<file path="config.mk">
export PLATFORM = ihp-sg13g2
export DESIGN_NAME = msf_bit_decoder
export DESIGN_NICKNAME = d
export VERILOG_FILES = /design/src/rtl/msf_pkg.sv /design/src/rtl/msf_tick_prescaler.sv /design/src/rtl/msf_bit_decoder.sv
export SDC_FILE = /design/constraint.sdc
export NUM_CORES = 1
export LEC_CHECK = 0
export BUFFER_PORTS_ARGS = -buffer_cell sg13g2_buf_2
export CAP_MARGIN = 20
export CORE_MARGIN = 20
export CORE_UTILIZATION = 45
export CTS_CLUSTER_SIZE = 5
export DETAILED_ROUTE_END_ITERATION = 10
export GPL_TIMING_DRIVEN = 1
export PLACE_DENSITY = 0.73
export SYNTH_ARGS = -nofsm -noshare
export SYNTH_HDL_FRONTEND = slang
export SYNTH_SLANG_ARGS = --single-unit
</file>
<file path="constraint.sdc">
create_clock -name clk_i -period 2 [get_ports clk_i]
set_clock_uncertainty 0.15 [all_clocks]
set_input_delay 0.4 -clock clk_i [delete_from_list [all_inputs] [get_ports clk_i]]
set_output_delay 0.4 -clock clk_i [all_outputs]
set_load 0.03 [all_outputs]
</file>
<file path="src/rtl/msf_pkg.sv">
// Shared MSF receive-chain definitions: tick rate, pulse-position landmarks
// (in 10 ms ticks after the falling carrier edge), FSM states and a 3-input
// majority helper. time_date_decoder may import this package as well.
package msf_pkg;

    localparam int unsigned TICK_HZ = 100;

    localparam logic [6:0] POS_A        = 7'd15;
    localparam logic [6:0] POS_B        = 7'd25;
    localparam logic [6:0] POS_MARK     = 7'd45;
    localparam logic [6:0] POS_EMIT     = 7'd50;
    localparam logic [6:0] POS_EDGE_MIN = 7'd95;
    localparam logic [6:0] POS_EDGE_MAX = 7'd105;
    localparam logic [6:0] POS_TIMEOUT  = 7'd106;

    typedef enum logic [1:0] {
        HUNT = 2'd0,
        BIT  = 2'd1,
        GAP  = 2'd2
    } msf_state_e;

    function automatic logic maj3(input logic [2:0] s);
        return (s[0] & s[1]) | (s[0] & s[2]) | (s[1] & s[2]);
    endfunction

endpackage

</file>
<file path="src/rtl/msf_tick_prescaler.sv">
// 10 ms tick generator: divides clk_i by CLK_HZ/TICK_HZ.
// Ports:
//   clk_i  - clock
//   rst_i  - asynchronous active-high reset
//   tick_o - one clk_i cycle high every CLK_HZ/TICK_HZ cycles
module msf_tick_prescaler
    import msf_pkg::*;
#(
    parameter int unsigned CLK_HZ = 10000
) (
    input  logic clk_i,
    input  logic rst_i,
    output logic tick_o
);

    localparam int unsigned DIV = CLK_HZ / TICK_HZ;
    localparam int unsigned CW  = (DIV > 1) ? $clog2(DIV) : 1;
    localparam logic [CW-1:0] LAST = CW'(DIV - 1);

    logic [CW-1:0] cnt_q;

    always_ff @(posedge clk_i or posedge rst_i) begin
        if (rst_i) begin
            cnt_q <= '0;
        end else if (cnt_q == LAST) begin
            cnt_q <= '0;
        end else begin
            cnt_q <= cnt_q + CW'(1);
        end
    end

    assign tick_o = (cnt_q == LAST);

endmodule

</file>
<file path="src/rtl/msf_bit_decoder.sv">
// MSF front end: synchronises and majority-filters the carrier input, times
// each second from its falling carrier edge, classifies the {B,A} bits and
// flags the 500 ms minute marker. One bits_valid_o pulse per second.
// Ports:
//   clk_i               - clock (CLK_HZ)
//   rst_i               - asynchronous active-high reset
//   msf_i               - raw receiver output (1 = carrier, after INVERT_INPUT)
//   bits_valid_o        - 1-cycle pulse, one second classified
//   bits_is_second_00_o - with bits_valid_o: this second is the minute marker
//   bits_data_o         - {B,A}, held until the next bits_valid_o
//   locked_o            - two or more consecutive well-timed seconds
//   error_o             - 1-cycle pulse on a framing error
module msf_bit_decoder
    import msf_pkg::*;
#(
    parameter int unsigned CLK_HZ       = 10000,
    parameter logic        INVERT_INPUT = 1'b0
) (
    input  logic       clk_i,
    input  logic       rst_i,
    input  logic       msf_i,
    output logic       bits_valid_o,
    output logic       bits_is_second_00_o,
    output logic [1:0] bits_data_o,
    output logic       locked_o,
    output logic       error_o
);

    logic tick;

    msf_tick_prescaler #(
        .CLK_HZ(CLK_HZ)
    ) u_prescaler (
        .clk_i (clk_i),
        .rst_i (rst_i),
        .tick_o(tick)
    );

    logic [1:0] sync_q;
    logic [2:0] samp_q, samp_d;
    logic       car_q, car_new, fall, raw;
    msf_state_e state_q, state_d;
    logic [6:0] pos_q, pos_d, pos_inc;
    logic       a_q, a_d, b_q, b_d, off_all_q, off_all_d;
    logic [1:0] good_q, good_d;
    logic       valid_q, valid_d, mark_q, mark_d, err_q, err_d, locked_q, locked_d;
    logic [1:0] data_q, data_d;

    always_comb begin
        raw      = sync_q[1] ^ INVERT_INPUT;
        samp_d   = {samp_q[1:0], raw};
        car_new  = maj3(samp_d);
        fall     = car_q & ~car_new;
        pos_inc  = pos_q + 7'd1;

        state_d   = state_q;
        pos_d     = pos_q;
        a_d       = a_q;
        b_d       = b_q;
        off_all_d = off_all_q;
        good_d    = good_q;
        data_d    = data_q;
        valid_d   = 1'b0;
        mark_d    = 1'b0;
        err_d     = 1'b0;

        if (tick) begin
            case (state_q)
                HUNT: begin
                    if (fall) begin
                        state_d   = BIT;
                        pos_d     = '0;
                        off_all_d = 1'b1;
                    end
                end
                BIT: begin
                    // Falls inside the data window are bit content, not framing.
                    pos_d = pos_inc;
                    if (pos_inc == POS_A) a_d = ~car_new;
                    if (pos_inc == POS_B) b_d = ~car_new;
                    if (pos_inc <= POS_MARK) off_all_d = off_all_q & ~car_new;
                    if (pos_inc == POS_EMIT) begin
                        valid_d = 1'b1;
                        data_d  = {b_q, a_q};
                        mark_d  = off_all_q;
                        state_d = GAP;
                    end
                end
                GAP: begin
                    pos_d = pos_inc;
                    // Timeout is tested first so a fall on that tick still drops to HUNT.
                    if (pos_inc == POS_TIMEOUT) begin
                        err_d   = 1'b1;
                        good_d  = '0;
                        state_d = HUNT;
                    end else if (fall) begin
                        if (pos_inc >= POS_EDGE_MIN && pos_inc <= POS_EDGE_MAX) begin
                            good_d = (good_q == 2'd2) ? 2'd2 : good_q + 2'd1;
                        end else begin
                            err_d  = 1'b1;
                            good_d = '0;
                        end
                        state_d   = BIT;
                        pos_d     = '0;
                        off_all_d = 1'b1;
                    end
                end
                default: state_d = HUNT;
            endcase
        end

        locked_d = (good_d == 2'd2);
    end

    always_ff @(posedge clk_i or posedge rst_i) begin
        if (rst_i) begin
            sync_q    <= '0;
            samp_q    <= '0;
            car_q     <= 1'b0;
            state_q   <= HUNT;
            pos_q     <= '0;
            a_q       <= 1'b0;
            b_q       <= 1'b0;
            off_all_q <= 1'b0;
            good_q    <= '0;
            data_q    <= '0;
            valid_q   <= 1'b0;
            mark_q    <= 1'b0;
            err_q     <= 1'b0;
            locked_q  <= 1'b0;
        end else begin
            sync_q <= {sync_q[0], msf_i};
            if (tick) begin
                samp_q <= samp_d;
                car_q  <= car_new;
            end
            state_q   <= state_d;
            pos_q     <= pos_d;
            a_q       <= a_d;
            b_q       <= b_d;
            off_all_q <= off_all_d;
            good_q    <= good_d;
            data_q    <= data_d;
            valid_q   <= valid_d;
            mark_q    <= mark_d;
            err_q     <= err_d;
            locked_q  <= locked_d;
        end
    end

    assign bits_valid_o        = valid_q;
    assign bits_is_second_00_o = mark_q;
    assign bits_data_o         = data_q;
    assign locked_o            = locked_q;
    assign error_o             = err_q;

endmodule
</file>
==> results of run 1 <==
==> worst max-delay path: stages, from the launching register on <==
cell and delay (ps):
dfrbpq_1 210, nand3_1 200, nor3_2 300, o21ai_1 220, buf_1 170, o21ai_1 110, o21ai_1 60
==> worst max-delay path by stage <==
stage | end | slack (ps)
final | pos_q[3] | 460
after global routing | pos_q[3] | 360
after CTS | pos_q[2] | 480
after detailed placement | pos_q[2] | 500
after global placement | b_q | 550
after floorplan | b_q | 680
==> kinds of logic after synthesis <==
logic type,count (synthesis)
AO/OA/AOI/OAI,36
XOR/XNOR,6
buffers and inverters,23
flip-flops,32
multiplexers,7
AND/OR/NAND/NOR,81
==> flip-flops by register name, indices dropped and copies added, names as in the netlist, 2 cells and up <==
| register | count |
|---|---|
| good_q | 2 |
| state_q | 2 |
| pos_q | 7 |
| sync_q | 2 |
| u_prescaler.cnt_q | 7 |
| samp_q | 2 |
| bits_data_o | 2 |
==> placed cells by master (no fill, tap or decap), types with 2 or more instances in the layout <==
master,instances
xnor2_1,4
inv_1,12
or3_1,2
nand2b_1,4
o21ai_1,18
and4_1,2
nor3_2,2
a21o_1,2
nand4_1,2
and2_1,5
mux2_1,5
dfrbpq_1,32
nand3b_1,3
or2_1,5
nor2_1,9
a21oi_1,11
buf_1,9
xor2_1,2
mux2_2,2
nor4_1,3
nand3_1,11
a22oi_1,4
nand2_1,15
buf_4,10
nor3_1,11
buf_2,10
nor2b_1,4
==> per-stage QoR <==
stage	setup slack [ps]	std cells	hold slack (ps)
after floorplan	676	185	33.6
final	464	203	45.7
after detailed placement	499	194	34.2
after global routing	356	203	48.8
after global placement	550	194	34.8
after CTS	483	203	46.5
==> power groups by stage <==
stage | clock, uW | sequential (uW) | combinational (uW)
floorplan | 0 | 867 | 7.00
global placement | 0 | 867 | 13.1
detailed placement | 0 | 867 | 13.2
CTS | 315 | 858 | 13.2
global route | 339 | 857 | 14.4
finish | 305 | 858 | 12.7
==> routing by layer <==
metal	part of all wire [%]	vias up	GRT usage (%)
Metal5	0	-	0
Metal2	53	575	11.9
Metal1	-	702	-
Metal4	2.2	0	0
Metal3	45	23	6.90
==> cells in the mapped netlist (all sizes together) <==
cell,n
nand2,15
or2,5
and4,2
o21ai,18
buf,11
dfrbpq,32
nor2b,4
nand3b,3
nor3,13
nand2b,4
a22oi,4
xor2,2
mux2,7
a21oi,11
a21o,2
inv,12
nand4,2
xnor2,4
and3,1
a221oi,1
or3,3
and2,5
nand3,11
nor4,4
nor2,9
==> area by class of cell <==
| cell class | count | share of cell area (%) |
|---|---|---|
| inverters | 12 | 2.00 |
| multi-input cells | 130 | 40.7 |
| repair buffers | 20 | 5.23 |
| flip-flops and latches | 32 | 48.0 |
| clock buffers | 9 | 4.00 |
==> flow_metrics.py, run 1 <==
metrics = {
    "cells_and_area": {
        "final_area_mm2": 0.00326,
        "fillers": 397,
        "nets": 208,
        "multiInputGateArea_mm2": 0.00133,
        "layout-drive-gt1-share_pct": 12.8,
        "num_antenna_cells": 0,
        "syn_to_final_growth_pct": 5.89,
        "seq_area_mm2": 0.00157,
        "final_util_pct": 49.8,
    },
    "cts": {
        "h-tree-depth": 3,
        "cts_setup_buffers": 0,
        "clock_latency_ps": 230,
        "cts_tree": "built",
        "cts-resized-gates": 0,
        "path_clk_slew_ps": 30,
        "ctsHoldBuffers": 0,
        "clk_path_buf_depth": 2,
        "cts.sink_count": 32,
        "numCtsBuffers": 9,
        "cts-root-buf": "buf_4",
    },
    "hold_path": {
        "min_from": "sync_q[0]",
        "holdPathStages": 0,
        "hold_class": "reg2reg",
        "min_to": "sync_q[1]",
    },
    "timing": {
        "fin_setup_tns_ps": 0,
        "fin_crit_sh_pct": 76.8,
        "drv_slew": 0,
        "period_minus_slack_ps": 1540,
        "hold_viol": 0,
        "slew_headroom_pct": 82.5,
        "max_freq_ghz": 0.651,
        "worstMarginPinSlew_ps": 439,
        "drv_fanout": 0,
        "setup_violations": 0,
        "rsz0062_at_grt": "false",
    },
    "floorplan": {
        "placeableCoreArea_mm2": 0.00655,
        "placementRows": 21,
        "io_pins": 9,
        "die_area_mm2": 0.0151,
        "die_w_um": 123,
        "die_h_um": 123,
        "taps": 0,
        "start_util_pct": 47.0,
    },
    "detailed_routing": {
        "ant_nets": 0,
        "drtPass1Iterations": 4,
        "vias_per_cell": 6.40,
        "wirelength_metal2_um": 2350,
        "wl_per_cell_um": 21.7,
        "wl_metal3_um": 1970,
        "drt_wl_total_um": 4420,
        "vias": 1300,
        "drcViolationCount": 0,
        "initialDrtViolationCount": 42,
        "wl_metal4_um": 97,
    },
    "placed_design": {
        "place.gp.congestion": 0.474,
        "portBuffers": 8,
        "place_area_mm2": 0.00313,
        "dp_hpwl_um": 3280,
    },
    "global_routing": {
        "antenna_found_initial": 0,
        "gr-total-overflow": 0,
        "grt_use_total_pct": 4.55,
        "grt_max_degree": 9,
        "grt_pass1_vias": 1308,
        "grt_pass1_wl_um": 7680,
    },
    "yosys": {
        "synthMuxAreaShare_pct": 4.24,
        "syn_inst": 185,
        "syn-num-nets": 188,
        "yosys.area.top_type": "dfrbpq_1",
        "syn_area_per_cell_um2": 16.7,
        "seq_area_frac_synth_pct": 50.9,
        "synthSimpleGateAreaFrac_pct": 24.8,
        "ys_seq_elements": 32,
        "synth_area_mm2": 0.00308,
        "synth_compound_area_share_pct": 11.2,
        "synthXorXnorAreaFrac_pct": 2.83,
        "synth_comb_area_leader": "simple AND/OR/NAND/NOR gates",
        "ys_types": 31,
        "yosysWarnings": 1,
        "synth_top_area_share_pct": 50.9,
        "synthTopCellsByArea": "dfrbpq_1, o21ai_1, nand2_1, a21oi_1, nand3_1",
    },
    "worst_setup_path": {
        "critical_path.max_fanout": 7,
        "end_kind": "register",
        "r2r_cells": 6,
        "cp.required_ps": 1950,
        "start_kind": "register",
        "startpoint": "u_prescaler.cnt_q[0]",
        "r2r_end": "pos_q[3]",
        "worst-r2r-setup-slack_ps": 460,
        "worstSetupPathType": "reg2reg",
        "regToRegStartpoint": "u_prescaler.cnt_q[0]",
        "arrival_ps": 1490,
    },
    "power": {
        "swShare_pct": 12.8,
        "p_leak_uw": 0.215,
        "total_power_uw": 1180,
        "pwr-share-seq_pct": 73.0,
        "internal_power_uw": 1030,
        "powerDensity_mw_per_mm2": 360,
        "p_comb_share_pct": 1.1,
        "p_clk_share_pct": 25.9,
        "ir_worst_vdd_v": 0.00282,
        "power.net_switching_uw": 150,
    },
    "run_status": {
        "status": "complete, no violations",
    },
    "run": {
        "max-cap-violations": 0,
    },
}
(Power assumes the default switching activity.)
==> inputs of run 2 (changes only) <==
==> constraint.sdc (replaced) <==
create_clock -name clk_i -period 1.49 [get_ports clk_i]
set_clock_uncertainty 0.15 [all_clocks]
set_input_delay 0.298 -clock clk_i [delete_from_list [all_inputs] [get_ports clk_i]]
set_output_delay 0.298 -clock clk_i [all_outputs]
set_load 0.03 [all_outputs]
==> flow_metrics.py, run 2 (same netlist as run 1, synthesis figures left out) <==
metrics = {
    "timing": {
        "slew_headroom_pct": 86.3,
        "worstMarginPinSlew_ps": 345,
        "fin_crit_sh_pct": 93.8,
        "drv_fanout": 0,
        "max_freq_ghz": 0.715,
        "drv_slew": 0,
        "period_minus_slack_ps": 1400,
        "setup_slack_ps": 91.9,
        "fin_setup_tns_ps": 0,
        "hold_viol": 0,
        "setup_violations": 0,
        "rsz0062_at_grt": "false",
    },
    "detailed_routing": {
        "drtPass1Iterations": 4,
        "initialDrtViolationCount": 39,
        "drcViolationCount": 0,
        "wl_per_cell_um": 21.5,
        "vias_per_cell": 6.33,
        "vias": 1336,
        "drt_wl_total_um": 4540,
        "ant_nets": 0,
    },
    "cts": {
        "cts_tree": "built",
        "h-tree-depth": 3,
        "path_clk_slew_ps": 40,
        "cts.sink_count": 32,
        "clock_latency_ps": 220,
        "cts-root-buf": "buf_4",
        "clk_path_buf_depth": 2,
        "numCtsBuffers": 9,
        "cts_setup_buffers": 0,
    },
    "worst_setup_path": {
        "critical_path.max_fanout": 8,
        "arrival_ps": 1340,
        "worst-r2r-setup-slack_ps": 90,
        "worstSetupPathType": "reg2reg",
        "r2r_end": "pos_q[4]",
        "startpoint": "u_prescaler.cnt_q[0]",
        "cp-endpoint": "pos_q[4]",
        "r2r_cells": 5,
        "start_kind": "register",
        "regToRegStartpoint": "u_prescaler.cnt_q[0]",
        "cp.required_ps": 1440,
        "end_kind": "register",
    },
    "power": {
        "powerDensity_mw_per_mm2": 474,
        "p_leak_uw": 0.216,
        "ir_worst_vdd_v": 0.00291,
    },
    "floorplan": {
        "die_w_um": 123,
        "placeableCoreArea_mm2": 0.00655,
        "placementRows": 21,
        "taps": 0,
        "start_util_pct": 47.0,
        "io_pins": 9,
        "die_area_mm2": 0.0151,
        "die_h_um": 123,
    },
    "cells_and_area": {
        "syn_to_final_growth_pct": 7.83,
        "nets": 216,
        "fillers": 376,
        "num_antenna_cells": 0,
        "reg_top3": "pos_q: 7 flops, u_prescaler.cnt_q: 7 flops",
        "final_common_cell": "dfrbpq_1",
        "layout-drive-gt1-share_pct": 11.8,
        "most-common-layout-cells": "dfrbpq_1, o21ai_1, buf_1",
    },
    "global_routing": {
        "grt_use_total_pct": 4.33,
        "grt_pass1_vias": 1347,
        "grt_pass1_wl_um": 7250,
        "antenna_found_initial": 0,
        "gr-total-overflow": 0,
        "globalRoutemetal2Util_pct": 10.4,
        "use_metal3_pct": 7.27,
        "busiest_layer": "Metal2",
        "grt_max_degree": 9,
        "gr-usage-metal4_pct": 0,
    },
    "placed_design": {
        "place.gp.congestion": 0.474,
        "pre_cts_slack_ps": 113,
        "portBuffers": 8,
        "dp_hpwl_um": 3320,
    },
    "run": {
        "max-cap-violations": 0,
    },
    "hold_path": {
        "hold_class": "reg2reg",
    },
    "run_status": {
        "status": "complete, no violations",
    },
}
[run 2: cell count changes in the layout (fill, tap and decap cells not counted)]
| cell | change |
|---|---|
| buf_1 | +8 |
| dlygate4sd3_1 | +1 |
| buf_4 | -1 |
[run 2: where the power goes]
part | internal, uW | switching, uW
registers | 1150 | 0.763
clock network | 220 | 185
logic | 6.62 | 12.5
total | 1380 | 198
[run 2: final cells by class]
| type | instances | area (um^2) | area share, % |
|---|---|---|---|
| Clock buffer | 9 | 131 | 3.93 |
| Inverter | 12 | 65.3 | 1.97 |
| Multi-Input combinational cell | 130 | 1330 | 40.0 |
| Sequential cell | 32 | 1570 | 47.2 |
| Timing Repair Buffer | 28 | 230 | 6.93 |
[run 2: worst max-delay path, cell delays in order, from the launching register on]
cell and delay [ps]:
dfrbpq_1 210, nand3_1 220, or3_2 290, nor3_2 210, nand2_1 100, o21ai_1 90
[run 2: worst min path at each step]
stage          startpoint        end  slack, ps  depth (start not counted)
3_5_place_dp    sync_q[0]  sync_q[1]         40                          0
2_1_floorplan   sync_q[0]  sync_q[1]         30                          0
3_3_place_gp    sync_q[0]  sync_q[1]         40                          0
4_1_cts             msf_i  sync_q[0]          3                          1
5_1_grt         sync_q[0]  sync_q[1]         60                          0
6_report        sync_q[0]  sync_q[1]         50                          0
[run 2: repair_timing]
action | CTS | global route
gates resized for setup | 0 | 0
hold endpoints to repair | 0 | 1
hold buffers | 0 | 1
[run 2: routing by layer]
metal	wire length, um	up-vias
Metal5	0	-
Metal4	103	0
Metal3	2120	17
Metal2	2310	601
Metal1	-	718
[run 2: metrics by stage]
step / hold slack [ps] / power (uW) / instance area (um^2) / util, % / instances
after floorplan: 33.6 / 1170 / 3080 / - / 185
after global placement: 36.6 / 1180 / 3180 / 48.5 / 201
after detailed placement: 37.1 / 1180 / 3180 / 48.5 / 201
after CTS: 3.40 / 1590 / 3310 / 50.5 / 210
after global routing: 57.8 / 1630 / 3320 / 50.7 / 211
final: 46.3 / 1580 / 3320 / 50.7 / 211
==> inputs of run 3 (changes only) <==
--- a/config.mk
+++ b/config.mk
@@ -5,14 +5,14 @@
 export SDC_FILE = /design/constraint.sdc
 export NUM_CORES = 1
 export LEC_CHECK = 0
-export BUFFER_PORTS_ARGS = -buffer_cell sg13g2_buf_2
 export CAP_MARGIN = 20
 export CORE_MARGIN = 20
-export CORE_UTILIZATION = 45
+export CORE_UTILIZATION = 58
 export CTS_CLUSTER_SIZE = 5
 export DETAILED_ROUTE_END_ITERATION = 10
+export DONT_BUFFER_PORTS = 1
 export GPL_TIMING_DRIVEN = 1
-export PLACE_DENSITY = 0.73
+export PLACE_DENSITY = 0.87
 export SYNTH_ARGS = -nofsm -noshare
 export SYNTH_HDL_FRONTEND = slang
 export SYNTH_SLANG_ARGS = --single-unit
==> constraint.sdc (replaced) <==
create_clock -name clk_i -period 1.75 [get_ports clk_i]
set_clock_uncertainty 0.15 [all_clocks]
set_input_delay 0.35 -clock clk_i [delete_from_list [all_inputs] [get_ports clk_i]]
set_output_delay 0.35 -clock clk_i [all_outputs]
set_load 0.03 [all_outputs]
==> flow_metrics.py, run 3 (same netlist as run 1, synthesis figures left out) <==
metrics = {
    "worst_setup_path": {
        "cp.required_ps": 1700,
        "startpoint": "samp_q[0]",
        "cp-endpoint": "pos_q[3]",
        "r2r_cells": 6,
        "start_kind": "register",
        "end_kind": "register",
        "arrival_ps": 1430,
        "regToRegStartpoint": "samp_q[0]",
        "worst-r2r-setup-slack_ps": 270,
        "worstSetupPathType": "reg2reg",
        "r2r_end": "pos_q[3]",
        "critical_path.max_fanout": 7,
    },
    "floorplan": {
        "placementRows": 18,
        "io_pins": 9,
        "die_w_um": 113,
        "taps": 0,
        "placeableCoreArea_mm2": 0.00493,
        "die_h_um": 113,
        "die_area_mm2": 0.0127,
        "start_util_pct": 62.5,
    },
    "cts": {
        "clock_latency_ps": 220,
        "numCtsBuffers": 9,
        "cts.sink_count": 32,
        "cts_tree": "built",
        "clk_path_buf_depth": 2,
        "path_clk_slew_ps": 40,
        "h-tree-depth": 3,
        "cts-root-buf": "buf_4",
        "cts-resized-gates": 0,
    },
    "power": {
        "swShare_pct": 12.5,
        "power.net_switching_uw": 167,
        "p_leak_uw": 0.121,
        "p_clk_share_pct": 25.6,
        "powerDensity_mw_per_mm2": 416,
        "p_comb_share_pct": 1.1,
        "ir_worst_vdd_v": 0.00302,
        "total_power_uw": 1340,
        "internal_power_uw": 1170,
        "pwr-share-seq_pct": 73.3,
    },
    "detailed_routing": {
        "ant_nets": 0,
        "drtPass1Iterations": 4,
        "vias": 1349,
        "drt_wl_total_um": 4710,
        "drcViolationCount": 0,
        "wl_per_cell_um": 23.7,
        "vias_per_cell": 6.78,
        "initialDrtViolationCount": 83,
    },
    "timing": {
        "hold_viol": 0,
        "rsz0062_at_grt": "false",
        "setup_violations": 0,
        "fin_crit_sh_pct": 84.4,
        "max_freq_ghz": 0.677,
        "fin_hold_ws_ps": 48.4,
        "drv_slew": 0,
        "period_minus_slack_ps": 1480,
        "slew_headroom_pct": 87.8,
        "drv_fanout": 0,
        "worstMarginPinSlew_ps": 307,
        "fin_setup_tns_ps": 0,
    },
    "cells_and_area": {
        "num_antenna_cells": 0,
        "most-common-layout-cells": "dfrbpq_1, o21ai_1, nand2_1",
        "final_common_cell": "dfrbpq_1",
        "nets": 204,
        "reg_top3": "pos_q: 7 flops, u_prescaler.cnt_q: 7 flops",
        "layout-drive-gt1-share_pct": 8.04,
        "syn_to_final_growth_pct": 4.47,
    },
    "global_routing": {
        "antenna_found_initial": 0,
        "gr-total-overflow": 0,
        "grt_pass1_vias": 1332,
        "grt_pass1_wl_um": 7840,
        "grt_use_total_pct": 5.71,
        "grt_max_degree": 9,
    },
    "placed_design": {
        "dp_hpwl_um": 3550,
        "place.gp.congestion": 0.486,
        "portBuffers": 0,
    },
    "run_status": {
        "status": "complete, no violations",
    },
    "hold_path": {
        "hold_class": "reg2reg",
        "min_from": "sync_q[0]",
    },
    "run": {
        "max-cap-violations": 0,
    },
}
-- run 3: final cells by class --
| class | count | area [um^2] |
|---|---|---|
| inverter | 12 | 65.3 |
| multi-input combinational | 130 | 1330 |
| sequential | 32 | 1570 |
| clock buffer | 9 | 131 |
| fill | 241 | 1710 |
| timing repair buffer | 16 | 127 |
-- run 3: worst min-delay path by stage --
stage / end / slack [ps] / depth (start not counted)
2_1_floorplan: sync_q[1] / 30 / 0
3_3_place_gp: sync_q[1] / 40 / 0
3_5_place_dp: sync_q[1] / 40 / 0
4_1_cts: sync_q[1] / 50 / 0
5_1_grt: sync_q[1] / 60 / 0
6_report: sync_q[1] / 50 / 0
-- run 3: worst max-delay path: stages (launching register included) --
cell	delay (ps)
dfrbpq_1	200
or2_1	140
a21oi_1	250
o21ai_1	260
buf_1	170
o21ai_1	130
o21ai_1	60
-- run 3: metal layers --
layer   GRT usage (%)  part of all wire, %  routed length (um)
Metal2           14.6                   49                2320
Metal3           8.82                   45                2130
Metal4          0.115                  5.3                 251
Metal5              0                    0                   0
-- run 3: repair_timing --
item | CTS | global route
setup buffers | 0 | 0
setup endpoints to repair | 0 | 0
endpoints found under the hold margin | 1 | 0
hold buffers | 1 | 0
-- run 3: power by group through the flow --
stage | Clock (uW) | Sequential [uW] | Combinational (uW)
floorplan | 0 | 991 | 8.00
global placement | 0 | 991 | 12.9
detailed placement | 0 | 991 | 13.2
CTS | 354 | 980 | 14.8
global route | 389 | 979 | 16.2
finish | 343 | 981 | 14.7
-- run 3: stage by stage --
stage | cells | instance area [um^2] | worst slack, ps | utilization (%)
5_1_grt | 199 | 3220 | 191 | 65.3
4_1_cts | 199 | 3220 | 308 | 65.3
6_report | 199 | 3220 | 273 | 65.3
3_3_place_gp | 189 | 3070 | 389 | 62.3
2_1_floorplan | 185 | 3080 | 426 | -
3_5_place_dp | 189 | 3070 | 313 | 62.3
